===== src/rtl/simmem_pkg.sv =====
// Shared types for the simulated-memory write-response path.
// No logic; widths derive from WriteRespBankCapacity.
package simmem_pkg;

    localparam int unsigned WriteRespBankCapacity = 4;
    localparam int unsigned WriteIidWidth         = $clog2(WriteRespBankCapacity);

    typedef logic [WriteIidWidth-1:0] write_iid_t;

    typedef struct packed {
        logic [5:0] id;
        logic [1:0] resp;
    } wresp_t;

endpackage


===== src/rtl/simmem_release_arbiter.sv =====
// Picks one eligible slot for release; lowest-index, or round-robin with SIMMEM_WRESP_RELEASE_RR_EN.
// Latency: combinational pick, registered lock and round-robin pointer.
// Backpressure: an offered pick stays locked until out_ready_i accepts it.
module simmem_release_arbiter #(
    parameter int unsigned Capacity = 4
) (
    input  logic                        clk_i,
    input  logic                        rst_ni,
    input  logic [Capacity-1:0]         eligible_i,
    input  logic                        out_ready_i,
    output logic                        sel_valid_o,
    output logic [$clog2(Capacity)-1:0] sel_idx_o,
    output logic [Capacity-1:0]         sel_onehot_o
);

    localparam int unsigned IdxW = $clog2(Capacity);

    logic            lock_q;
    logic [IdxW-1:0] lock_idx_q;
    logic            pick_vld;
    logic [IdxW-1:0] pick_idx;

`ifdef SIMMEM_WRESP_RELEASE_RR_EN
    logic [IdxW-1:0] rr_ptr_q;
    logic [IdxW-1:0] cand;

    // Capacity is a power of two, so the index addition wraps naturally.
    always_comb begin
        pick_vld = 1'b0;
        pick_idx = '0;
        cand     = '0;
        for (int i = 0; i < Capacity; i++) begin
            cand = rr_ptr_q + IdxW'(i);
            if (!pick_vld && eligible_i[cand]) begin
                pick_vld = 1'b1;
                pick_idx = cand;
            end
        end
    end

    always_ff @(posedge clk_i or negedge rst_ni) begin
        if (!rst_ni) begin
            rr_ptr_q <= '0;
        end else if (sel_valid_o && out_ready_i) begin
            rr_ptr_q <= sel_idx_o + IdxW'(1);
        end
    end
`else
    always_comb begin
        pick_vld = 1'b0;
        pick_idx = '0;
        for (int i = 0; i < Capacity; i++) begin
            if (!pick_vld && eligible_i[i]) begin
                pick_vld = 1'b1;
                pick_idx = IdxW'(i);
            end
        end
    end
`endif

    always_comb begin
        sel_valid_o  = lock_q || pick_vld;
        sel_idx_o    = lock_q ? lock_idx_q : pick_idx;
        sel_onehot_o = '0;
        if (sel_valid_o) begin
            sel_onehot_o[sel_idx_o] = 1'b1;
        end
    end

    always_ff @(posedge clk_i or negedge rst_ni) begin
        if (!rst_ni) begin
            lock_q     <= 1'b0;
            lock_idx_q <= '0;
        end else if (sel_valid_o) begin
            lock_q     <= !out_ready_i;
            lock_idx_q <= sel_idx_o;
        end
    end

endmodule


===== src/rtl/simmem_wresp_bank.sv =====
// Write-response bank: reserve slot on address, fill from memory, release when enabled (SIMMEM_WRESP_RELEASE_RR_EN selects round-robin).
// Latency: reservation/fill/release take effect on the next edge; grant and output are combinational.
// Backpressure: rsv_ready_o drops when full; out_resp_o held stable while out_ready_i is low.
module simmem_wresp_bank
    import simmem_pkg::*;
#(
    parameter int unsigned Capacity  = simmem_pkg::WriteRespBankCapacity,
    parameter int unsigned RespWidth = $bits(simmem_pkg::wresp_t)
) (
    input  logic                        clk_i,
    input  logic                        rst_ni,
    input  logic                        rsv_valid_i,
    output logic                        rsv_ready_o,
    output logic [$clog2(Capacity)-1:0] rsv_iid_o,
    input  logic                        in_valid_i,
    output logic                        in_ready_o,
    input  logic [$clog2(Capacity)-1:0] in_iid_i,
    input  logic [RespWidth-1:0]        in_resp_i,
    input  logic [Capacity-1:0]         release_en_onehot_i,
    output logic                        out_valid_o,
    input  logic                        out_ready_i,
    output logic [RespWidth-1:0]        out_resp_o,
    output logic [Capacity-1:0]         released_addr_onehot_o
);

    localparam int unsigned IidW = $clog2(Capacity);

    typedef enum logic [1:0] {
        SLOT_FREE     = 2'd0,
        SLOT_RESERVED = 2'd1,
        SLOT_FILLED   = 2'd2
    } slot_state_e;

    slot_state_e          state_q [Capacity];
    logic [RespWidth-1:0] pay_q   [Capacity];

    logic [Capacity-1:0] eligible;
    logic                rsv_fire;
    logic                fill_ok;
    logic                fill_proto_err;
    logic                rel_fire;
    logic                sel_valid;
    logic [IidW-1:0]     sel_idx;
    logic [Capacity-1:0] sel_onehot;

    // A slot released this cycle is still FILLED here, so it cannot be re-granted until next cycle.
    always_comb begin
        rsv_ready_o = 1'b0;
        rsv_iid_o   = '0;
        eligible    = '0;
        for (int i = 0; i < Capacity; i++) begin
            if (!rsv_ready_o && state_q[i] == SLOT_FREE) begin
                rsv_ready_o = 1'b1;
                rsv_iid_o   = IidW'(i);
            end
            eligible[i] = (state_q[i] == SLOT_FILLED) && release_en_onehot_i[i];
        end
    end

    assign in_ready_o     = 1'b1;
    assign rsv_fire       = rsv_valid_i && rsv_ready_o;
    assign fill_ok        = in_valid_i && (state_q[in_iid_i] == SLOT_RESERVED);
    assign fill_proto_err = in_valid_i && !fill_ok;
    assign rel_fire       = sel_valid && out_ready_i;

    cover property (@(posedge clk_i) disable iff (!rst_ni) fill_proto_err);

    simmem_release_arbiter #(
        .Capacity (Capacity)
    ) u_release_arbiter (
        .clk_i        (clk_i),
        .rst_ni       (rst_ni),
        .eligible_i   (eligible),
        .out_ready_i  (out_ready_i),
        .sel_valid_o  (sel_valid),
        .sel_idx_o    (sel_idx),
        .sel_onehot_o (sel_onehot)
    );

    always_ff @(posedge clk_i or negedge rst_ni) begin
        if (!rst_ni) begin
            for (int i = 0; i < Capacity; i++) begin
                state_q[i] <= SLOT_FREE;
                pay_q[i]   <= '0;
            end
        end else begin
            for (int i = 0; i < Capacity; i++) begin
                if (rsv_fire && rsv_iid_o == IidW'(i)) begin
                    state_q[i] <= SLOT_RESERVED;
                end
                if (fill_ok && in_iid_i == IidW'(i)) begin
                    state_q[i] <= SLOT_FILLED;
                    pay_q[i]   <= in_resp_i;
                end
                if (rel_fire && sel_onehot[i]) begin
                    state_q[i] <= SLOT_FREE;
                end
            end
        end
    end

    assign out_valid_o            = sel_valid;
    assign out_resp_o             = sel_valid ? pay_q[sel_idx] : '0;
    assign released_addr_onehot_o = rel_fire ? sel_onehot : '0;

endmodule


===== config.mk =====
export PLATFORM = asap7
export DESIGN_NAME = simmem_wresp_bank
export DESIGN_NICKNAME = d
export VERILOG_FILES = /design/src/rtl/simmem_pkg.sv /design/src/rtl/simmem_release_arbiter.sv /design/src/rtl/simmem_wresp_bank.sv
export SDC_FILE = /design/constraint.sdc
export NUM_CORES = 1
export LEC_CHECK = 0
export BUFFER_PORTS_ARGS = -buffer_cell BUFx2_ASAP7_75t_R
export CAP_MARGIN = 10
export CORE_MARGIN = 1.5
export CORE_UTILIZATION = 50
export CORNER = BC
export CTS_CLUSTER_DIAMETER = 40
export CTS_CLUSTER_SIZE = 40
export DETAILED_ROUTE_END_ITERATION = 10
export MAX_ROUTING_LAYER = M5
export PLACE_DENSITY = 0.74
export SETUP_SLACK_MARGIN = 2.0
export SLEW_MARGIN = 20
export SYNTH_ARGS = -nofsm -noshare
export SYNTH_HDL_FRONTEND = slang
export SYNTH_HIERARCHICAL = 1
export SYNTH_MINIMUM_KEEP_SIZE = 0
export SYNTH_SLANG_ARGS = --single-unit

===== constraint.sdc =====
# times in ps, capacitances in fF
create_clock -name clk_i -period 390 [get_ports clk_i]
set_input_delay 0 -clock clk_i [delete_from_list [all_inputs] [get_ports clk_i]]
set_output_delay 0 -clock clk_i [all_outputs]
set_load 0.5 [all_outputs]

# Word-level counts from Yosys, hierarchy flattened
# Cells that the tools add are included.
[totals]
ff_bits = 43
wordCells = 109
output_inout_bits = 17
input_bits = 19
[classes]
n_eq_ne = 11
n_mux = 38
reduce_logical = 44
n_bitwise = 2
magnitude_cmp = 4
[op_table]
columns = ["cell", "n"]
rows = [
  ["2-bit 2-to-1 mux", 19],
  ["1-bit logical AND", 26],
  ["8-bit 2-to-1 mux", 3],
  ["8-bit binary-select mux with 2-bit select", 1],
  ["2-bit equality test (second input constant)", 8],
  ["2-bit logical NOT", 6],
  ["3-bit nonzero test", 4],
  ["1-bit 2-to-1 mux", 11],
  ["4-bit 2-to-1 mux", 2],
  ["1-bit logical NOT", 7],
  ["2-bit by 1-bit equality test with 1-bit output (second input constant)", 3],
  ["3-bit >= comparator (second input constant)", 2],
  ["2-bit inverter with 3-bit output", 2],
  ["2-bit binary-select mux with 2-bit select", 1],
  ["2-bit by 3-bit < comparator with 1-bit output (second input constant)", 1],
  ["1-bit demux with 2-bit select", 1],
  ["2-bit by 1-bit >= comparator with 1-bit output (second input constant)", 1],
  ["1-bit logical OR", 1],
]

# Depth between registers and ports, before layout
[logic_depth]
word_depth = 20
ltp_mapped = 11

# Cells and area by module
# The synthesis kept the hierarchy.
[modules_own_cells]
columns = ["module", "seq_area_each_um2", "cells_per_inst", "area_each_um2", "instances"]
rows = [
  ["simmem_wresp_bank", 15.163, 227, 32.003, 1],
  ["simmem_release_arbiter", 1.137, 29, 3.455, 1],
]

# Least setup slack after synthesis
# OpenSTA, ideal clock, no wires.
[synth_path]
path_type = "register to output"
start = "register state_q[1] (netlist name)"
end = "output port out_resp_o[0]"
path_buffers = 1
setup_slack_ps = 161.3
stages_incl_launch_ff = 11
required_time_ps = 390.0
arrival_ps = 228.7
cell_sequence = "DFFASRHQNx1 INVx1 AND3x1 NOR2x1 OR3x1 AO21x2 INVx4 BUFx2 NAND2x1 OA211x2 OA21x2"
[synth_via]
elab_chain_len = 10
word_cells_on_any_way = 12
[synth_lines]
columns = ["item", "line", "source"]
rows = [
  ["from (decl)", "simmem_wresp_bank.sv:34", "slot_state_e state_q [Capacity];"],
  ["from (signal, indexed assignment)", "simmem_wresp_bank.sv:83", "state_q[i] <= SLOT_FREE;"],
  ["from (signal, indexed assignment)", "simmem_wresp_bank.sv:89", "state_q[i] <= SLOT_RESERVED;"],
  ["from (signal, indexed assignment)", "simmem_wresp_bank.sv:92", "state_q[i] <= SLOT_FILLED;"],
  ["2-bit equality test", "simmem_wresp_bank.sv:56", "eligible[i] = (state_q[i] == SLOT_FILLED) && release_en_onehot_i[i];"],
  ["1-bit logical AND", "simmem_wresp_bank.sv:56", ""],
  ["named net eligible[3]", "simmem_wresp_bank.sv:37", "logic [Capacity-1:0] eligible;"],
  ["1-bit logical AND", "simmem_release_arbiter.sv:53", "if (!pick_vld && eligible_i[i]) begin"],
  ["2-bit 2-to-1 mux", "simmem_release_arbiter.sv:53", ""],
  ["2-bit 2-to-1 mux", "simmem_release_arbiter.sv:63", "sel_idx_o = lock_q ? lock_idx_q : pick_idx;"],
  ["named net sel_idx[1]", "simmem_wresp_bank.sv:43", "logic [IidW-1:0] sel_idx;"],
  ["2-bit inverter with 3-bit output (not written as such)", "simmem_wresp_bank.sv:103", "assign out_resp_o = sel_valid ? pay_q[sel_idx] : '0;"],
  ["8-bit binary-select mux with 2-bit select", "simmem_wresp_bank.sv:103", ""],
  ["8-bit 2-to-1 mux (not written as such) (2 in series)", "simmem_wresp_bank.sv:103", ""],
  ["8-bit 2-to-1 mux", "simmem_wresp_bank.sv:103", ""],
  ["to (decl)", "simmem_wresp_bank.sv:22", "output logic [RespWidth-1:0] out_resp_o,"],
]
# The timed path passes the listed nets, and every way through them passes these cells. The select of a mux whose other input is x is not followed.

# Worst setup path after layout
[layout_path]
start = "register state_q[1] (netlist name)"
end = "output port out_resp_o[1]"
# Same word-level chain as after synthesis.

==> run metrics <==
register bit count reported by yosys=43; H-tree lvl count=2; most common cell in the netlist=DFFASRHQNx1; Yosys top cell area share=45.97%; R2R depth=9; Final nets=380; hold_ws=-2.753 ps; HP Class=in2async; arrival time worst endpoint=302 ps; crit share post-route=77.44%; CTS sink count=43; Synth cell types=31; detailed-route DRC error count=0; Die X=11.42 µm; reg-to-reg slack, setup=135 ps; Rows=30; grt ovf=0; reg-to-reg startpoint=state_q[1]; worst vdd ir=4.334 mV; DRT antenna net count=0; Clock Skew=4.167 ps; Die Area=130.4 µm²; Avg WL per Cell=1.600 µm; Pwr Density=23,660 nW/µm²; Initial DRT Pass Iterations=4; vias in the first global route=2,353; Final Wtd Congestion=0.5705; Starting Density=52.30%; Fmax=3311 MHz; fin worst setup slack=87.98 ps; slowest CP cell=DFFASRHQNx1; Reg2Reg Capture Point=state_q[0]; fillers=404; CTS max path bufs=2; critical path class=reg2out; crit start category=register; min cycle time layout=302.0 ps; root buf cell=BUFx2; pin count of the biggest net entering global routing=44; Buf+Inv Stages, Crit Path=3; M4 wire length=43 µm; max cap viols=0; antenna fix cells=0; area leader, netlist=DFFASRHQNx1; worst slack, placed=144.8 ps; CTS clk-pin slew, worst paths=30 ps; total core area=67.80 µm²; WP data required=390 ps; # resized after CTS=0; post-synthesis async set-or-reset flop share=100.0%; RSZ-0062 raised after global routing=false; crit-path cells=INVx1 -> AND3x1 -> NOR2x1 -> OR3x1 -> AO21x2 -> INVx4 -> NAND2x1 -> OA211x2 -> OA21x2 -> BUFx2; clock buffer count from CTS=5; cell area after synthesis=35.46 µm²; initial drt markers=63; CP Max Fanout=33; Post-synth top cells=DFFASRHQNx1 (43), NAND2x1 (41), INVx1 (34), OA21x2 (34), OA211x2 (18); WL M2=265 µm; Post-DP HPWL=452.8 µm; Via Count=2,557; Gate Count Post-Synth=256; Die H=11.42 µm; Max stage delay on crit path=55 ps; M3 wire len=335 µm; Core Util, Final=63.42%; Yosys warning count=33; critical path capture point type=primary output; CP delay by family, top=simple AND/OR/NAND/NOR gates; final slew viol count=0; CTS tree=built; overall power=1017 µW; Area Growth Syn to Fin=21.26%; syn_area_per_cell=0.1385 µm²; final hold violations=4; synth top area cells=DFFASRHQNx1 (46%), NAND2x1 (10%), OA21x2 (9.8%); endpoints failing setup=0; Routed WL=675 µm; Main synth FF type=DFFASRHQNx1; setup TNS=0 ps; total track usage=8.167%; worst skew pair latency=41 ps; share of post-route cells with drive strength above 1=41.44%; post-synthesis sequential area ratio=45.97%; failing checks=hold timing; io pins=36; global-route wire length before repair=1.092 mm; slew at the pin with the worst max-slew slack=149.9 ps; Via density=6.059; status=finished with violations; PortBufs=34; Rel. slew slack=53.17%; Lkg Pwr=0.02076 µW
-- repair_timing --
action                                  CTS  global route
endpoints found under the setup margin    0             0
setup buffers                             0             0
endpoints found under the hold margin    84             0
hold buffers                             40             0
-- worst min-delay path, delay by kind of cell --
| kind | cells | cell delay, ps |
|---|---|---|
| buffers and inverters | 3 | 72 |
-- through the flow --
step / cells / area (µm²) / hold slack (ps)
after floorplan: 298 / 37.30 / -16.90
after detailed placement: 374 / 39.48 / 19.41
after CTS: 422 / 43.00 / 3.638
after global routing: 422 / 43.00 / 3.297
after global placement: 374 / 39.48 / 19.07
final: 422 / 43.00 / -2.753
-- metal layers --
layer	vias to the layer above	GRT usage (%)	share of wire (%)
M1	1002	-	-
M2	1405	14.16	39
M3	124	12.65	50
M4	26	1.225	6.4
M5	0	2.559	4.6
M6	0	-	0
M7	-	-	0
-- flip-flops by register name, indices dropped and copies added, names as in the netlist --
| name | cells |
|---|---|
| state_q | 8 |
| u_release_arbiter/lock_idx_q | 2 |
| pay_q | 32 |
| u_release_arbiter/lock_q | 1 |
-- worst max path at each step --
stage,slack [ps],endpoint,startpoint,cells past startpoint
after floorplan,161,out_resp_o[0],state_q[1],10
after global placement,147,out_resp_o[1],state_q[1],10
after detailed placement,145,out_resp_o[2],state_q[1],10
after CTS,95,out_resp_o[2],state_q[1],10
after global routing,79,out_resp_o[1],state_q[1],10
final,88,out_resp_o[1],state_q[1],10
-- area by class of cell --
cell class                 count  area (µm²)  share of cell area, %
timing repair buffer          74       5.395                  12.55
tap                           60       1.750                  4.069
multi-input combinational    154       15.22                  35.40
clock inverter                 3      0.2333                 0.5426
sequential                    43       16.30                  37.91
inverter                      39       1.808                  4.205
clock buffer                   5      0.3645                 0.8477
tie                           44       1.925                  4.476
-- cell usage in the layout (no fill, tap or decap), types with 3 or more instances in the layout --
cell,count
OR5x1,4
BUFx2,79
AND3x1,12
AOI21x1,3
AND2x2,5
AO21x1,12
TIEHIx1,44
DFFASRHQNx1,43
NAND2x1,41
INVx2,4
INVx1,34
OA21x2,34
NOR2x1,10
OA211x2,18
-- where the power goes --
group / total [µW] / leakage [µW] / switching [µW] / internal (µW)
clock: 80.4 / 0.000381 / 58.2 / 22.2
combinational: 559 / 0.0151 / 234 / 325
sequential: 378 / 0.00525 / 81.4 / 296
total: 1020 / 0.0208 / 374 / 643
-- cell families (layout without fill, tap and decap cells) --
kind of cell / after synthesis / in the layout / share of synthesized area [%]
AO/OA/AOI/OAI: 75 / 75 / 22.66
buffers and inverters: 57 / 121 / 10.86
flip-flops: 43 / 43 / 45.97
other: 2 / 44 / 0.2467
AND/OR/NAND/NOR: 79 / 79 / 20.27
Note: power is estimated with default switching activity, not from simulation.
